===== config.mk =====
export PLATFORM = asap7
export DESIGN_NAME = ram_test_seq
export DESIGN_NICKNAME = d
export VERILOG_FILES = /design/src/rtl/ram_test_pkg.sv /design/src/rtl/ram_seq_timer.sv /design/src/rtl/ram_test_seq.sv
export SDC_FILE = /design/constraint.sdc
export NUM_CORES = 1
export LEC_CHECK = 0
export BUFFER_PORTS_ARGS = -buffer_cell BUFx2_ASAP7_75t_R
export CORE_MARGIN = 3
export CORE_UTILIZATION = 57
export CORNER = WC
export DETAILED_ROUTE_END_ITERATION = 8
export MAX_ROUTING_LAYER = M5
export PLACE_DENSITY = 0.8
export SLEW_MARGIN = 10
export SYNTH_ARGS = -nofsm -noshare
export SYNTH_HDL_FRONTEND = slang
export SYNTH_SLANG_ARGS = --single-unit

===== constraint.sdc =====
# times in ps, capacitances in fF
create_clock -name clk -period 510 [get_ports clk]
set_input_delay 153 -clock clk [delete_from_list [all_inputs] [get_ports clk]]
set_output_delay 153 -clock clk [all_outputs]
set_load 2 [all_outputs]

===== src/rtl/ram_test_pkg.sv =====
// ram_test_pkg: shared state encoding and widths for the RAM test sequencer
package ram_test_pkg;
    localparam int TMR_W = 4;
    localparam int PASS_W = 8;
    typedef enum logic [3:0] {
        IDLE, CLEAR, WR_PULSE, WR_NEXT, RD_ACC, RD_CHK, RD_NEXT, DONE, HOLD
    } state_t;
endpackage


===== src/rtl/ram_seq_timer.sv =====
// ram_seq_timer: loadable down-counter with zero flag that stops at zero instead of wrapping
module ram_seq_timer
    import ram_test_pkg::*;
(
    input  logic             clk,
    input  logic             rst,
    input  logic             load,
    input  logic             dec,
    input  logic [TMR_W-1:0] load_val,
    output logic             zero
);
    logic [TMR_W-1:0] cnt;
    always_ff @(posedge clk) begin
        if (rst) cnt <= '0;
        else if (load) cnt <= load_val;
        else if (dec && cnt != '0) cnt <= cnt - 1'b1;
    end
    assign zero = cnt == '0;
endmodule


===== src/rtl/ram_test_seq.sv =====
// ram_test_seq: write-all/read-all RAM test sequencer; optional single-step mode via RAM_SEQ_STEP_EN
module ram_test_seq
    import ram_test_pkg::*;
#(
    parameter int WR_CYC  = 2,
    parameter int RD_WAIT = 2,
    parameter int PASSES  = 1
) (
    input  logic              clk,
    input  logic              rst,
    input  logic              start,
    input  logic              abort,
`ifdef RAM_SEQ_STEP_EN
    input  logic              step,
    input  logic              step_mode,
`endif
    input  logic              adr_limit,
    output logic              clr,
    output logic              count,
    output logic              all_clear,
    output logic              ram_we_n,
    output logic              ram_oe_n,
    output logic              OE_buffer,
    output logic              wr_err_reg_clock,
    output logic              busy,
    output logic              done,
    output logic [PASS_W-1:0] pass_cnt
);
    state_t st, nxt;
    logic tmr_zero, tmr_load, hold_on, step_go, hold_rd, at_next;
`ifdef RAM_SEQ_STEP_EN
    assign hold_on = step_mode;
    assign step_go = step;
    // remembers which phase parked in HOLD so the release resumes the right decision
    always_ff @(posedge clk) begin
        if (rst) hold_rd <= 1'b0;
        else if (nxt == HOLD && st != HOLD) hold_rd <= st == RD_CHK;
    end
`else
    assign hold_on = 1'b0;
    assign step_go = 1'b0;
    assign hold_rd = 1'b0;
`endif
    always_comb begin
        nxt = st;
        case (st)
            IDLE:     nxt = start ? CLEAR : IDLE;
            CLEAR:    nxt = WR_PULSE;
            WR_PULSE: nxt = tmr_zero ? (hold_on ? HOLD : WR_NEXT) : WR_PULSE;
            WR_NEXT:  nxt = adr_limit ? RD_ACC : WR_PULSE;
            RD_ACC:   nxt = tmr_zero ? RD_CHK : RD_ACC;
            RD_CHK:   nxt = hold_on ? HOLD : RD_NEXT;
            RD_NEXT:  nxt = !adr_limit ? RD_ACC : (pass_cnt < PASS_W'(PASSES) ? WR_PULSE : DONE);
            DONE:     nxt = IDLE;
            HOLD:     nxt = step_go ? (hold_rd ? RD_NEXT : WR_NEXT) : HOLD;
        endcase
        if (abort) nxt = IDLE;
    end
    assign tmr_load = (nxt == WR_PULSE && st != WR_PULSE) || (nxt == RD_ACC && st != RD_ACC);
    assign at_next = nxt == WR_NEXT || nxt == RD_NEXT;
    ram_seq_timer u_tmr (
        .clk      (clk),
        .rst      (rst),
        .load     (tmr_load),
        .dec      (st == WR_PULSE || st == RD_ACC),
        .load_val (nxt == WR_PULSE ? TMR_W'(WR_CYC - 1) : TMR_W'(RD_WAIT - 1)),
        .zero     (tmr_zero)
    );
    // outputs decode the next state so each strobe lines up with its own state
    always_ff @(posedge clk) begin
        if (rst) begin
            st <= IDLE;
            clr <= 1'b0;
            count <= 1'b0;
            all_clear <= 1'b0;
            ram_we_n <= 1'b1;
            ram_oe_n <= 1'b1;
            OE_buffer <= 1'b0;
            wr_err_reg_clock <= 1'b0;
            busy <= 1'b0;
            done <= 1'b0;
            pass_cnt <= '0;
        end else begin
            st <= nxt;
            clr <= nxt == CLEAR || (at_next && adr_limit);
            count <= at_next && !adr_limit;
            all_clear <= nxt == CLEAR;
            ram_we_n <= nxt != WR_PULSE;
            ram_oe_n <= !(nxt == RD_ACC || nxt == RD_CHK);
            OE_buffer <= nxt == WR_PULSE || nxt == WR_NEXT;
            wr_err_reg_clock <= nxt == RD_CHK;
            busy <= nxt != IDLE;
            done <= nxt == DONE;
            pass_cnt <= nxt == CLEAR ? '0 :
                        (nxt == RD_NEXT && adr_limit && pass_cnt != '1) ? pass_cnt + 1'b1 : pass_cnt;
        end
    end
endmodule

Word-level counts from Yosys, hierarchy flattened:

Index checks and enable logic that the tools add are counted.

* bits in registers: 25
* input bits: 5
* output and inout bits: 17
* word-level logic and storage cells: 67

* add/sub/neg operators: 2
* order comparisons: 1
* eq/ne operators: 19
* multiplexer cells: 10
* reduce and logical (&&, ||, !) cells: 22

Operators with widths (count)
* one-hot mux 4 bit (9 select lines): 1
* == test 4 x 3 -> 1 bit (second input constant): 8
* == test 4 x 2 -> 1 bit (second input constant): 4
* two-way mux 3 bit: 3
* adder 8 x 1 -> 8 bit (second input constant): 1
* == test 4 x 1 -> 1 bit (second input constant): 2
* zero test 4 bit: 2
* < comparator 8 x 1 -> 1 bit (second input constant): 1
* inequality test 4 x 2 -> 1 bit (second input constant): 2
* inequality test 8 bit (second input constant): 1
* nonzero test 4 bit: 2
* logical AND 1 bit: 7
* logical OR 1 bit: 6
* two-way mux 1 bit: 5
* == test 4 bit (second input constant): 1
* two-way mux 4 bit: 1
* inequality test 4 x 3 -> 1 bit (second input constant): 1
* OR reduction 2 bit: 2
* subtractor 4 x 1 -> 4 bit (second input constant): 1
* zero test 1 bit: 2
* nonzero test 2 bit: 1

Depth between registers and ports, before layout:

Gate-level depths: netlist of the first run.

* word-level depth: 9
* depth in mapped cells: 9
* gate-level depth less buffers: 6

Hierarchy:

From an unflattened synthesis of the first run, not the netlist that was laid out.

* cell total of the unflattened synthesis: 185
* area total of the unflattened synthesis: 22.337 sq um

Modules (own cells, without submodules)
* ram_test_seq: times used 1, cells an instance 157, area an instance 18.735 sq um, seq. area each 6.124 sq um
* ram_seq_timer: times used 1, cells an instance 28, area an instance 3.601 sq um, seq. area each 1.166 sq um

Worst setup path after synthesis of the first run:

Ideal clock, no wire load.

* path type: input -> register
* start point: input adr_limit
* end point: register u_tmr.cnt[0]
* library setup time: 28.4 ps
* data arrival time: 465.6 ps
* required time: 481.6 ps
* setup slack: 16.0 ps
* stages on the path: 8
* path buffers: 2
* path through: BUFx4f > AND2x2 > AO221x1 > AO221x1 > BUFx4f > AOI21x1 > AO21x2 > OA21x2

* cells in the longest elaborated chain, start to end: 7
* elaborated cells between the ends (all ways): 11
* classes of those cells: 2 x eq/ne; 5 x mux; 4 x reduce/logical

Ends and longest elaborated chain
* start: declaration: RTL line ram_test_seq.sv:17 `input logic adr_limit,`
* two-way mux 3 bit (on tied branches): RTL line ram_test_seq.sv:53, ram_test_seq.sv:50
* one-hot mux 4 bit (9 select lines) *: RTL line ram_test_seq.sv:46 `case (st)`
* two-way mux 4 bit *: RTL line ram_test_seq.sv:57 `if (abort) nxt = IDLE;`
* == test 4 x 2 -> 1 bit or == test 4 x 3 -> 1 bit (tied branches): RTL line ram_test_seq.sv:59 `assign tmr_load = (nxt == WR_PULSE && st != WR_PULSE) || (nxt == RD_ACC && st != RD_ACC);`
* logical AND 1 bit: RTL line ram_test_seq.sv:59
* logical OR 1 bit *: RTL line ram_test_seq.sv:59
* two-way mux 1 bit or nonzero test 2 bit (tied branches)
* end signal: assignment: RTL line ram_seq_timer.sv:15 `else if (load) cnt <= load_val;`
* end signal: assignment: RTL line ram_seq_timer.sv:16 `else if (dec && cnt != '0) cnt <= cnt - 1'b1;`
* end: declaration: RTL line ram_seq_timer.sv:12 `logic [TMR_W-1:0] cnt;`

Every way passes the cells marked *; elsewhere a longest branch is shown, timed or not.
A chain may end at the register's enable or synchronous reset.

Worst setup path after layout of the first run:

* start point: register st[2]
* end point: register pass_cnt[2]

* cells in the longest elaborated chain, start to end: 6
* elaborated cells between the ends (all ways): 16
* classes of those cells: 10 x eq/ne; 2 x mux; 4 x reduce/logical

Ends and longest elaborated chain
* start: declaration: RTL line ram_test_seq.sv:29 `state_t st, nxt;`
* start signal: assignment: RTL line ram_test_seq.sv:84 `st <= nxt;`
* == test 4 bit (tied with other cells): RTL line ram_test_seq.sv:46
* one-hot mux 4 bit (9 select lines) *: RTL line ram_test_seq.sv:46
* two-way mux 4 bit *: RTL line ram_test_seq.sv:57
* == test 4 x 3 -> 1 bit: RTL line ram_test_seq.sv:95 `(nxt == RD_NEXT && adr_limit && pass_cnt != '1) ? pass_cnt + 1'b1 : pass_cnt;`
* logical AND 1 bit (2 in series): RTL line ram_test_seq.sv:95
* end signal: assignment: RTL line ram_test_seq.sv:94 `pass_cnt <= nxt == CLEAR ? '0 :`
* end: declaration: RTL line ram_test_seq.sv:27 `output logic [PASS_W-1:0] pass_cnt`

Marks and branches as above.

==> impl_metrics.json, run 1 <==
{
  "path_clk_slew_ps": 67,
  "num_vias": 1546,
  "diodes": 0,
  "period_minus_slack_ps": 481.1,
  "cts_tree": "done",
  "cts_max_level": 1,
  "crit_family": "simple AND/OR/NAND/NOR gates",
  "routed.top_layer": "M5",
  "largest_reg_flops": 8,
  "die_w_um": 12.18,
  "synth-seq-area-share": 0.3349,
  "synth_nets": 182,
  "critPathArrivalTime_ps": 536,
  "drt-wirelength-per-cell_um": 1.612,
  "cap_violations": 0,
  "synth_area_leaders": "DFFHQNx1, INVx1, NAND2x1, AND4x1, AND3x2",
  "crit_path_max_incr_delay_ps": 133,
  "yosysUniqueCellTypes": 35,
  "grt_max_degree": 17,
  "pwr_density_cell_mw_per_mm2": 3662,
  "synth-seq-cells": 25,
  "drtPass1Iterations": 2,
  "fmax_mhz": 2079,
  "worstSkewPairLatency_ps": 75,
  "finalHoldViolations": 0,
  "slew_headroom": 0.5972,
  "grt_pass1_vias": 1444,
  "postSynth.asyncResetShare": 0,
  "die_h_um": 12.18,
  "syn_area_um2": 21.77,
  "startpoint_type": "flop",
  "ios": 22,
  "core-area_um2": 34.60,
  "routed_via_density": 6.310,
  "io_buffers": 21,
  "drt_wl_total_um": 395,
  "reg.largest.list": "pass_cnt x8, st x4, u_tmr.cnt x4",
  "holdBufCountCts": 0,
  "cp_max_fo": 8,
  "drc_errors": 0,
  "rr_startpoint": "st[2]$_SDFF_PP0_",
  "synthToLayoutAreaGrowth_pct": 14.33,
  "initial_core_util": 0.6292,
  "yosys.area.top_type": "DFFHQNx1",
  "synth.avg_cell_area_um2": 0.1230,
  "hp-start": "u_tmr.cnt[3]$_SDFFE_PP0P_",
  "place_congestion": 0.5330,
  "tightest_slew_ps": 128.9,
  "grt_overflow": 0,
  "cts_setup_buffers": 0,
  "grt_pass1_wl_um": 636,
  "post-synth-top-count-cell": "INVx1",
  "cts_inserted_buffers": 3,
  "cp.required_ps": 565,
  "largest-register": "pass_cnt",
  "layout-drive-gt1-share": 0.3596,
  "yosys_warnings": 1,
  "skew_ps": 7.649,
  "dpl.hpwl_um": 334.1,
  "p_leak_nw": 344.4,
  "cp_slowest_cell": "DFFHQNx1",
  "min_path_type": "flop to flop",
  "track_usage": 0.04122,
  "rows": 21,
  "total_power_w": 0.00009114,
  "cp_num_buf_inv": 2,
  "crit_chain": "INVx2 > AND4x1 > AO221x1 > BUFx6f > AND5x1 > AO21x1 > AND3x2",
  "wl_m4_um": 39,
  "ant_nets": 0,
  "synth_top_area_share": 0.3349,
  "clock_sinks": 25,
  "maxSlewViolCount": 0,
  "status": "finished, final reports clean",
  "dr_wl_m3_um": 187,
  "drt_iter0_drc": 23,
  "syn-instance-count": 177,
  "final_nets": 209,
  "vdd_drop_max_mv": 1.571,
  "ctsLongestPathBuffers": 2,
  "period_share": 0.9433,
  "setup-violations-final": 0,
  "m2_length_um": 155,
  "synth_commonest_cells": "INVx1, DFFHQNx1, NAND2x1, AND4x1",
  "finalSetupTns_ps": 0,
  "ys_dominant_reg_cell": "DFFHQNx1",
  "root_buffer": "BUFx2",
  "crit_path_start": "st[2]$_SDFF_PP0_",
  "timing_worst_setup_path_type": "flop to flop",
  "dieArea_um2": 148.3,
  "ctsResizeCount": 0,
  "end_kind": "flop",
  "rsz0062_at_grt": "no",
  "postLayoutCoreUtil": 0.7193
}
layout make-up:
cell class / count / area (um2)
Multi-Input combinational cell: 115 / 11.96
Fill cell: 203 / 9.710
Sequential cell: 25 / 7.290
Timing Repair Buffer: 30 / 2.449
Inverter: 29 / 1.312
Tap cell: 42 / 1.225
Clock buffer: 4 / 0.6561
where the power goes:
part / switching [W] / internal (W)
logic: 0.00000558 / 0.00000446
registers: 0.000000494 / 0.0000462
clock network: 0.0000139 / 0.0000202
total: 0.0000200 / 0.0000708
final timing paths:
path,to,cells after the start,slack (ps)
worst max-delay path,pass_cnt[2]$_SDFFE_PP0P_,7,29
worst min-delay path,u_tmr.cnt[3]$_SDFFE_PP0P_,2,95
worst max register to register,pass_cnt[2]$_SDFFE_PP0P_,7,29
worst min register to register,u_tmr.cnt[3]$_SDFFE_PP0P_,2,95
cells by family (layout without fill, tap and decap cells):
group	after synthesis	count (layout)	share of synthesized area
and+or+nand+nor	82	82	0.3664
AOI/OAI and AO/OA	29	29	0.1527
xor gates and xnor gates	4	4	0.03014
buffers and inverters	37	63	0.1159
DFF	25	25	0.3349
worst register-to-register path: cells and delay by family (launching register included):
| family | cells | stage delay, ps |
|---|---|---|
| simple gates | 3 | 160 |
| buf+inv | 2 | 80 |
| compound gates | 2 | 88 |
| flops | 1 | 133 |
metal layers:
layer | vias up | global-route usage
M1 | 654 | -
M2 | 805 | 0.06616
M3 | 76 | 0.06445
M4 | 11 | 0.01460
M5 | 0 | 0.007827
M6 | 0 | -
M7 | - | -
layout by cell type, fill, tap and decap left out:
master / n
AO21x2: 1
OA211x2: 5
OAI21x1: 2
AOI221x1: 1
NAND2x1: 13
AOI211x1: 1
INVx2: 1
BUFx3: 3
AND4x1: 11
XOR2x2: 1
NOR2x1: 9
OR3x1: 9
BUFx6f: 3
AO221x1: 2
AND3x1: 8
OA31x2: 1
XOR2x1: 1
OR4x1: 3
OA21x2: 6
NAND3x1: 3
DFFHQNx1: 25
INVx1: 27
AOI21x1: 1
BUFx24: 1
AND5x1: 3
INVx3: 1
XNOR2x2: 2
BUFx2: 27
OR2x2: 4
AND2x2: 8
NOR3x1: 2
AND4x2: 1
AND3x2: 8
AO21x1: 9
through the flow:
step                      hold WS [ps]  cell area (um2)  setup slack (ps)  instances
after floorplan                  89.40            21.77             15.99        177
after global routing             98.12            24.89             19.89        245
after detailed placement         93.54            24.23             8.152        241
after global placement           95.85            24.23             18.54        241
final                            94.87            24.89             28.89        245
after CTS                        94.08            24.89             31.00        245
No activity file was read; power rests on OpenSTA's default activity.
==> run 2: changes to the inputs <==
- ABC_AREA: default -> 1
- CORE_UTILIZATION: 57 -> 58
- PLACE_DENSITY: 0.8 -> 0.81
- TNS_END_PERCENT: default -> 10
==> impl_metrics.json, run 2 <==
{
  "synth_top_area_share": 0.2980,
  "cp.required_ps": 565,
  "status": "finished, final reports clean",
  "initial_core_util": 0.6131,
  "yosysUniqueCellTypes": 26,
  "total_power_w": 0.00008273,
  "track_usage": 0.04473,
  "root_buffer": "BUFx2",
  "p_leak_nw": 349.5,
  "synthToLayoutAreaGrowth_pct": 14.13,
  "timing_worst_setup_path_type": "flop to flop",
  "post-synth-top-count-cell": "INVx1",
  "grt_max_degree": 15,
  "num_vias": 1540,
  "clock_sinks": 25,
  "final_nets": 235,
  "path_clk_slew_ps": 68,
  "cp_max_fo": 6,
  "setup-violations-final": 0,
  "mostFrequentLayoutCell": "BUFx2",
  "ys_dominant_reg_cell": "DFFHQNx1",
  "finalSetupTns_ps": 0,
  "pwr_density_cell_mw_per_mm2": 2963,
  "ctsLongestPathBuffers": 2,
  "yosys_warnings": 1,
  "syn-instance-count": 197,
  "dpl.hpwl_um": 369.5,
  "drt-wirelength-per-cell_um": 1.524,
  "cts_max_level": 1,
  "io_buffers": 21,
  "period_share": 0.9355,
  "vdd_drop_max_mv": 1.618,
  "maxSlewViolCount": 0,
  "drt_wl_total_um": 419,
  "yosys.area.top_type": "DFFHQNx1",
  "drtPass1Iterations": 3,
  "min_path_type": "flop to flop",
  "die_w_um": 12.49,
  "fin_area_um2": 27.92,
  "syn_area_um2": 24.47,
  "min_to": "pass_cnt[7]$_SDFFE_PP0P_",
  "worstSkewPairLatency_ps": 75,
  "largest-register": "pass_cnt",
  "cts_inserted_buffers": 3,
  "r2r_end": "pass_cnt[5]$_SDFFE_PP0P_",
  "synth.avg_cell_area_um2": 0.1242,
  "drc_errors": 0,
  "place_congestion": 0.5281,
  "grt_pass1_wl_um": 687,
  "synth-seq-area-share": 0.2980,
  "diodes": 0,
  "period_minus_slack_ps": 477.1,
  "postLayoutCoreUtil": 0.6997,
  "routed_via_density": 5.600,
  "tightest_slew_ps": 103.3,
  "layout-drive-gt1-share": 0.3057,
  "reg2regPathDepth": 10,
  "die_h_um": 12.49,
  "dieArea_um2": 156.1,
  "core-area_um2": 39.91,
  "dpl_cell_area_um2": 27.43,
  "skew_ps": 8.617,
  "grt_pass1_vias": 1533,
  "largest_reg_flops": 8,
  "critPathArrivalTime_ps": 532,
  "startpoint_type": "flop",
  "hp-start": "pass_cnt[7]$_SDFFE_PP0P_",
  "multi_input_area_um2": 14.80,
  "end_kind": "flop",
  "fill_cells": 228,
  "rrSetupSlack_ps": 33,
  "ant_nets": 0,
  "grt_overflow": 0,
  "hold_path_depth": 1,
  "rsz0062_at_grt": "no",
  "reg.largest.list": "pass_cnt x8, st x4, u_tmr.cnt x4",
  "fmax_mhz": 2096,
  "synth_area_leaders": "DFFHQNx1, NOR2x1, NAND2x1, AOI21x1, NAND3x1",
  "cts_tree": "done",
  "finalHoldViolations": 0,
  "synth_nets": 202,
  "synth-seq-cells": 25,
  "synth_commonest_cells": "INVx1, NOR2x1, NAND2x1, DFFHQNx1, AOI21x1",
  "mostFrequentLayoutCells": "BUFx2, INVx1, NOR2x1, NAND2x1, DFFHQNx1",
  "holdBufCountCts": 0,
  "regArea_um2": 7.290,
  "drt_iter0_drc": 20,
  "slew_headroom": 0.6772,
  "cap_violations": 0,
  "rr_startpoint": "st[3]$_SDFF_PP0_",
  "postSynth.asyncResetShare": 0,
  "ios": 22,
  "rows": 23
}
-- run 2: critical path, cell delays in order, from the launching register on --
cell      delay, ps
DFFHQNx1         94
BUFx2            52
NAND2x2          34
NOR2x1           42
OAI21x1          36
NAND2x1          21
OAI21x1          38
NOR2x2           30
AOI21x1          48
INVx4            34
AOI21x1          26
-- run 2: through the flow --
step	cells	hold WS [ps]	setup WS [ps]
finish	275	84.69	32.91
global route	275	90.42	8.433
CTS	274	85.08	22.99
detailed placement	270	86.45	1.378
global placement	270	84.89	11.68
floorplan	197	82.33	28.56
-- run 2: report_power, final --
| part | internal, W | leakage [nW] | switching, W |
|---|---|---|---|
| clock | 0.0000112 | 7.07 | 0.0000137 |
| sequential | 0.0000462 | 65.2 | 0.000000430 |
| combinational | 0.00000372 | 277 | 0.00000711 |
| total | 0.0000612 | 349 | 0.0000212 |
-- run 2: metal layers --
layer	share of wire	track usage	vias to the layer above	routed length (um)
M1	-	-	666	-
M2	0.38	0.07111	798	161
M3	0.48	0.06852	63	203
M4	0.10	0.01743	13	42
M5	0.029	0.009269	0	12
M6	0	-	0	0
M7	0	-	-	0
-- run 2: layout make-up --
type	count	share of cell area
Clock buffer	4	0.01514
Sequential cell	25	0.2611
Timing Repair Buffer	32	0.08355
Multi-Input combinational cell	131	0.5300
Inverter	37	0.06214
Tap cell	46	0.04804
-- run 2: repair_timing --
action / 4_1_cts / 5_1_grt
setup endpoints to repair: 0 / 1
resized for setup: 0 / 0
setup buffers: 0 / 1
-- run 2: how the worst max path moves through the flow --
stage                startpoint                       end  slack (ps)  depth (start not counted)
2_1_floorplan         adr_limit  pass_cnt[2]$_SDFFE_PP0P_          29                          9
3_5_place_dp          adr_limit  pass_cnt[5]$_SDFFE_PP0P_           1                         10
4_1_cts        st[3]$_SDFF_PP0_  pass_cnt[5]$_SDFFE_PP0P_          23                         10
6_report       st[3]$_SDFF_PP0_  pass_cnt[5]$_SDFFE_PP0P_          33                         10
5_1_grt        st[3]$_SDFF_PP0_  pass_cnt[5]$_SDFFE_PP0P_           8                         10
3_3_place_gp          adr_limit  pass_cnt[5]$_SDFFE_PP0P_          12                         10
-- run 2: cell families (layout without fill, tap and decap cells) --
family,after synthesis,after routing,share of synthesized area
compound gates,31,31,0.1466
xor+xnor,7,7,0.04589
flops,25,25,0.2980
simple gates,93,93,0.4124
buf+inv,41,73,0.09714
==> run 3: changes to the inputs <==
- ABC_AREA: 1 -> 0
- CORE_UTILIZATION: 58 -> 45
- PLACE_DENSITY: 0.81 -> 0.66
==> impl_metrics.json, run 3 (synthesis gave the netlist of run 1 again) <==
{
  "synthToLayoutAreaGrowth_pct": 13.33,
  "grt_overflow": 0,
  "dpl.hpwl_um": 330.5,
  "skew_ps": 7.604,
  "num_vias": 1500,
  "ctsResizeCount": 0,
  "initial_core_util": 0.4860,
  "reg.largest.list": "pass_cnt x8, st x4, u_tmr.cnt x4",
  "fin_hold_ws_ps": 93.54,
  "rr_startpoint": "st[2]$_SDFF_PP0_",
  "rrSetupSlack_ps": 35,
  "clock_sinks": 25,
  "largest-register": "pass_cnt",
  "p_leak_nw": 332.4,
  "dieArea_um2": 167.8,
  "place_congestion": 0.5003,
  "grt_pass1_wl_um": 641,
  "instances_no_fill": 251,
  "hold_path_depth": 2,
  "dpl_cell_area_um2": 24.38,
  "pre_cts_ws_ps": 9.581,
  "finalHoldViolations": 0,
  "core-area_um2": 44.79,
  "r2r_end": "pass_cnt[6]$_SDFFE_PP0P_",
  "cts_setup_buffers": 0,
  "rows": 24,
  "final_nets": 209,
  "period_minus_slack_ps": 475.0,
  "timing_worst_setup_path_type": "flop to flop",
  "cts_max_level": 1,
  "grt_pass1_vias": 1399,
  "dp.cells": 247,
  "path_clk_slew_ps": 61,
  "layout-drive-gt1-share": 0.3596,
  "maxSlewViolCount": 0,
  "diodes": 0,
  "hp-start": "u_tmr.cnt[3]$_SDFFE_PP0P_",
  "die_w_um": 12.96,
  "mostFrequentLayoutCells": "BUFx2, INVx1, DFFHQNx1, NAND2x1, AND4x1",
  "critPathArrivalTime_ps": 529,
  "cp.required_ps": 564,
  "drt-wirelength-per-cell_um": 1.578,
  "grt_busiest_layer": "M2",
  "min_path_type": "flop to flop",
  "largest_reg_flops": 8,
  "period_share": 0.9314,
  "ios": 22,
  "fin_area_um2": 24.67,
  "io_buffers": 21,
  "vdd_drop_max_mv": 0.8877,
  "cp_max_fo": 8,
  "holdBufCountCts": 0,
  "fmax_mhz": 2105,
  "root_buffer": "BUFx2",
  "drtPass1Iterations": 3,
  "die_h_um": 12.96,
  "rsz0062_at_grt": "no",
  "drc_errors": 0,
  "slew_headroom": 0.5347,
  "end_kind": "flop",
  "ant_nets": 0,
  "startpoint_type": "flop",
  "min_to": "u_tmr.cnt[3]$_SDFFE_PP0P_",
  "grt.m2_usage": 0.06516,
  "setup_slack_ps": 34.97,
  "grt_max_degree": 14,
  "status": "finished, final reports clean",
  "ctsLongestPathBuffers": 2,
  "setup-violations-final": 0,
  "worstSkewPairLatency_ps": 73,
  "drt_iter0_drc": 32,
  "track_usage": 0.03764,
  "tightest_slew_ps": 148.9,
  "routed_via_density": 5.976,
  "cts_tree": "done",
  "finalSetupTns_ps": 0,
  "cap_violations": 0,
  "grtUsagem3": 0.05446,
  "cts_inserted_buffers": 3,
  "grt_use_m4": 0.01428,
  "drt_wl_total_um": 396,
  "mostFrequentLayoutCell": "BUFx2",
  "reg2regPathDepth": 7,
  "pwr_density_cell_mw_per_mm2": 3092
}
## run 3: changes by cell type in the layout (fill, tap and decap cells not counted), moves of 7 or more
cell | previous run | this run
AND3x1 | 1 | 8
AND3x2 | 0 | 8
AND4x1 | 1 | 11
AOI21x1 | 15 | 1
NAND2x1 | 27 | 13
NAND3x1 | 10 | 3
NOR2x1 | 28 | 9
OAI21x1 | 9 | 2
OR3x1 | 0 | 9
## run 3: final cells by class
type / instances / area, um2
tap: 48 / 1.400
multi-input combinational: 115 / 11.96
inverter: 29 / 1.312
sequential: 25 / 7.290
timing repair buffer: 30 / 2.420
fill: 258 / 20.12
clock buffer: 4 / 0.2916
## run 3: worst max path at each step
stage                     cells after the start        startpoint  slack [ps]                        end
after floorplan                               8         adr_limit          16  u_tmr.cnt[0]$_SDFFE_PP0P_
after global placement                        8         adr_limit          16   pass_cnt[6]$_SDFFE_PP0P_
after detailed placement                      8         adr_limit          10   pass_cnt[6]$_SDFFE_PP0P_
after CTS                                     7  st[2]$_SDFF_PP0_          33   pass_cnt[6]$_SDFFE_PP0P_
after global routing                          7  st[2]$_SDFF_PP0_          17   pass_cnt[2]$_SDFFE_PP0P_
final                                         7  st[2]$_SDFF_PP0_          35   pass_cnt[6]$_SDFFE_PP0P_
## run 3: where the power goes
part / internal, W / total [W] / switching, W
clock network: 0.00000624 / 0.0000192 / 0.0000130
logic: 0.00000451 / 0.0000103 / 0.00000550
registers: 0.0000462 / 0.0000468 / 0.000000530
total: 0.0000569 / 0.0000763 / 0.0000190
## run 3: worst max-delay path, cell delays in order, from the launching register on
cell and delay (ps):
DFFHQNx1 129, INVx2 41, AND4x1 51, AO221x1 47, BUFx6f 34, AO21x1 38, OA31x2 65, AND3x2 50
## run 3: per-stage QoR
stage            power, W  utilization
3_5_place_dp   0.00005907       0.5443
2_1_floorplan  0.00005771            -
5_1_grt        0.00007879       0.5508
3_3_place_gp   0.00005896       0.5443
4_1_cts        0.00007706       0.5508
6_report       0.00007628       0.5508
## run 3: layer usage
| layer | wire length, um | vias up |
|---|---|---|
| M5 | 6 | 0 |
| M3 | 181 | 51 |
| M2 | 172 | 780 |
| M4 | 37 | 15 |
| M6 | 0 | 0 |
| M7 | 0 | - |
| M1 | - | 654 |
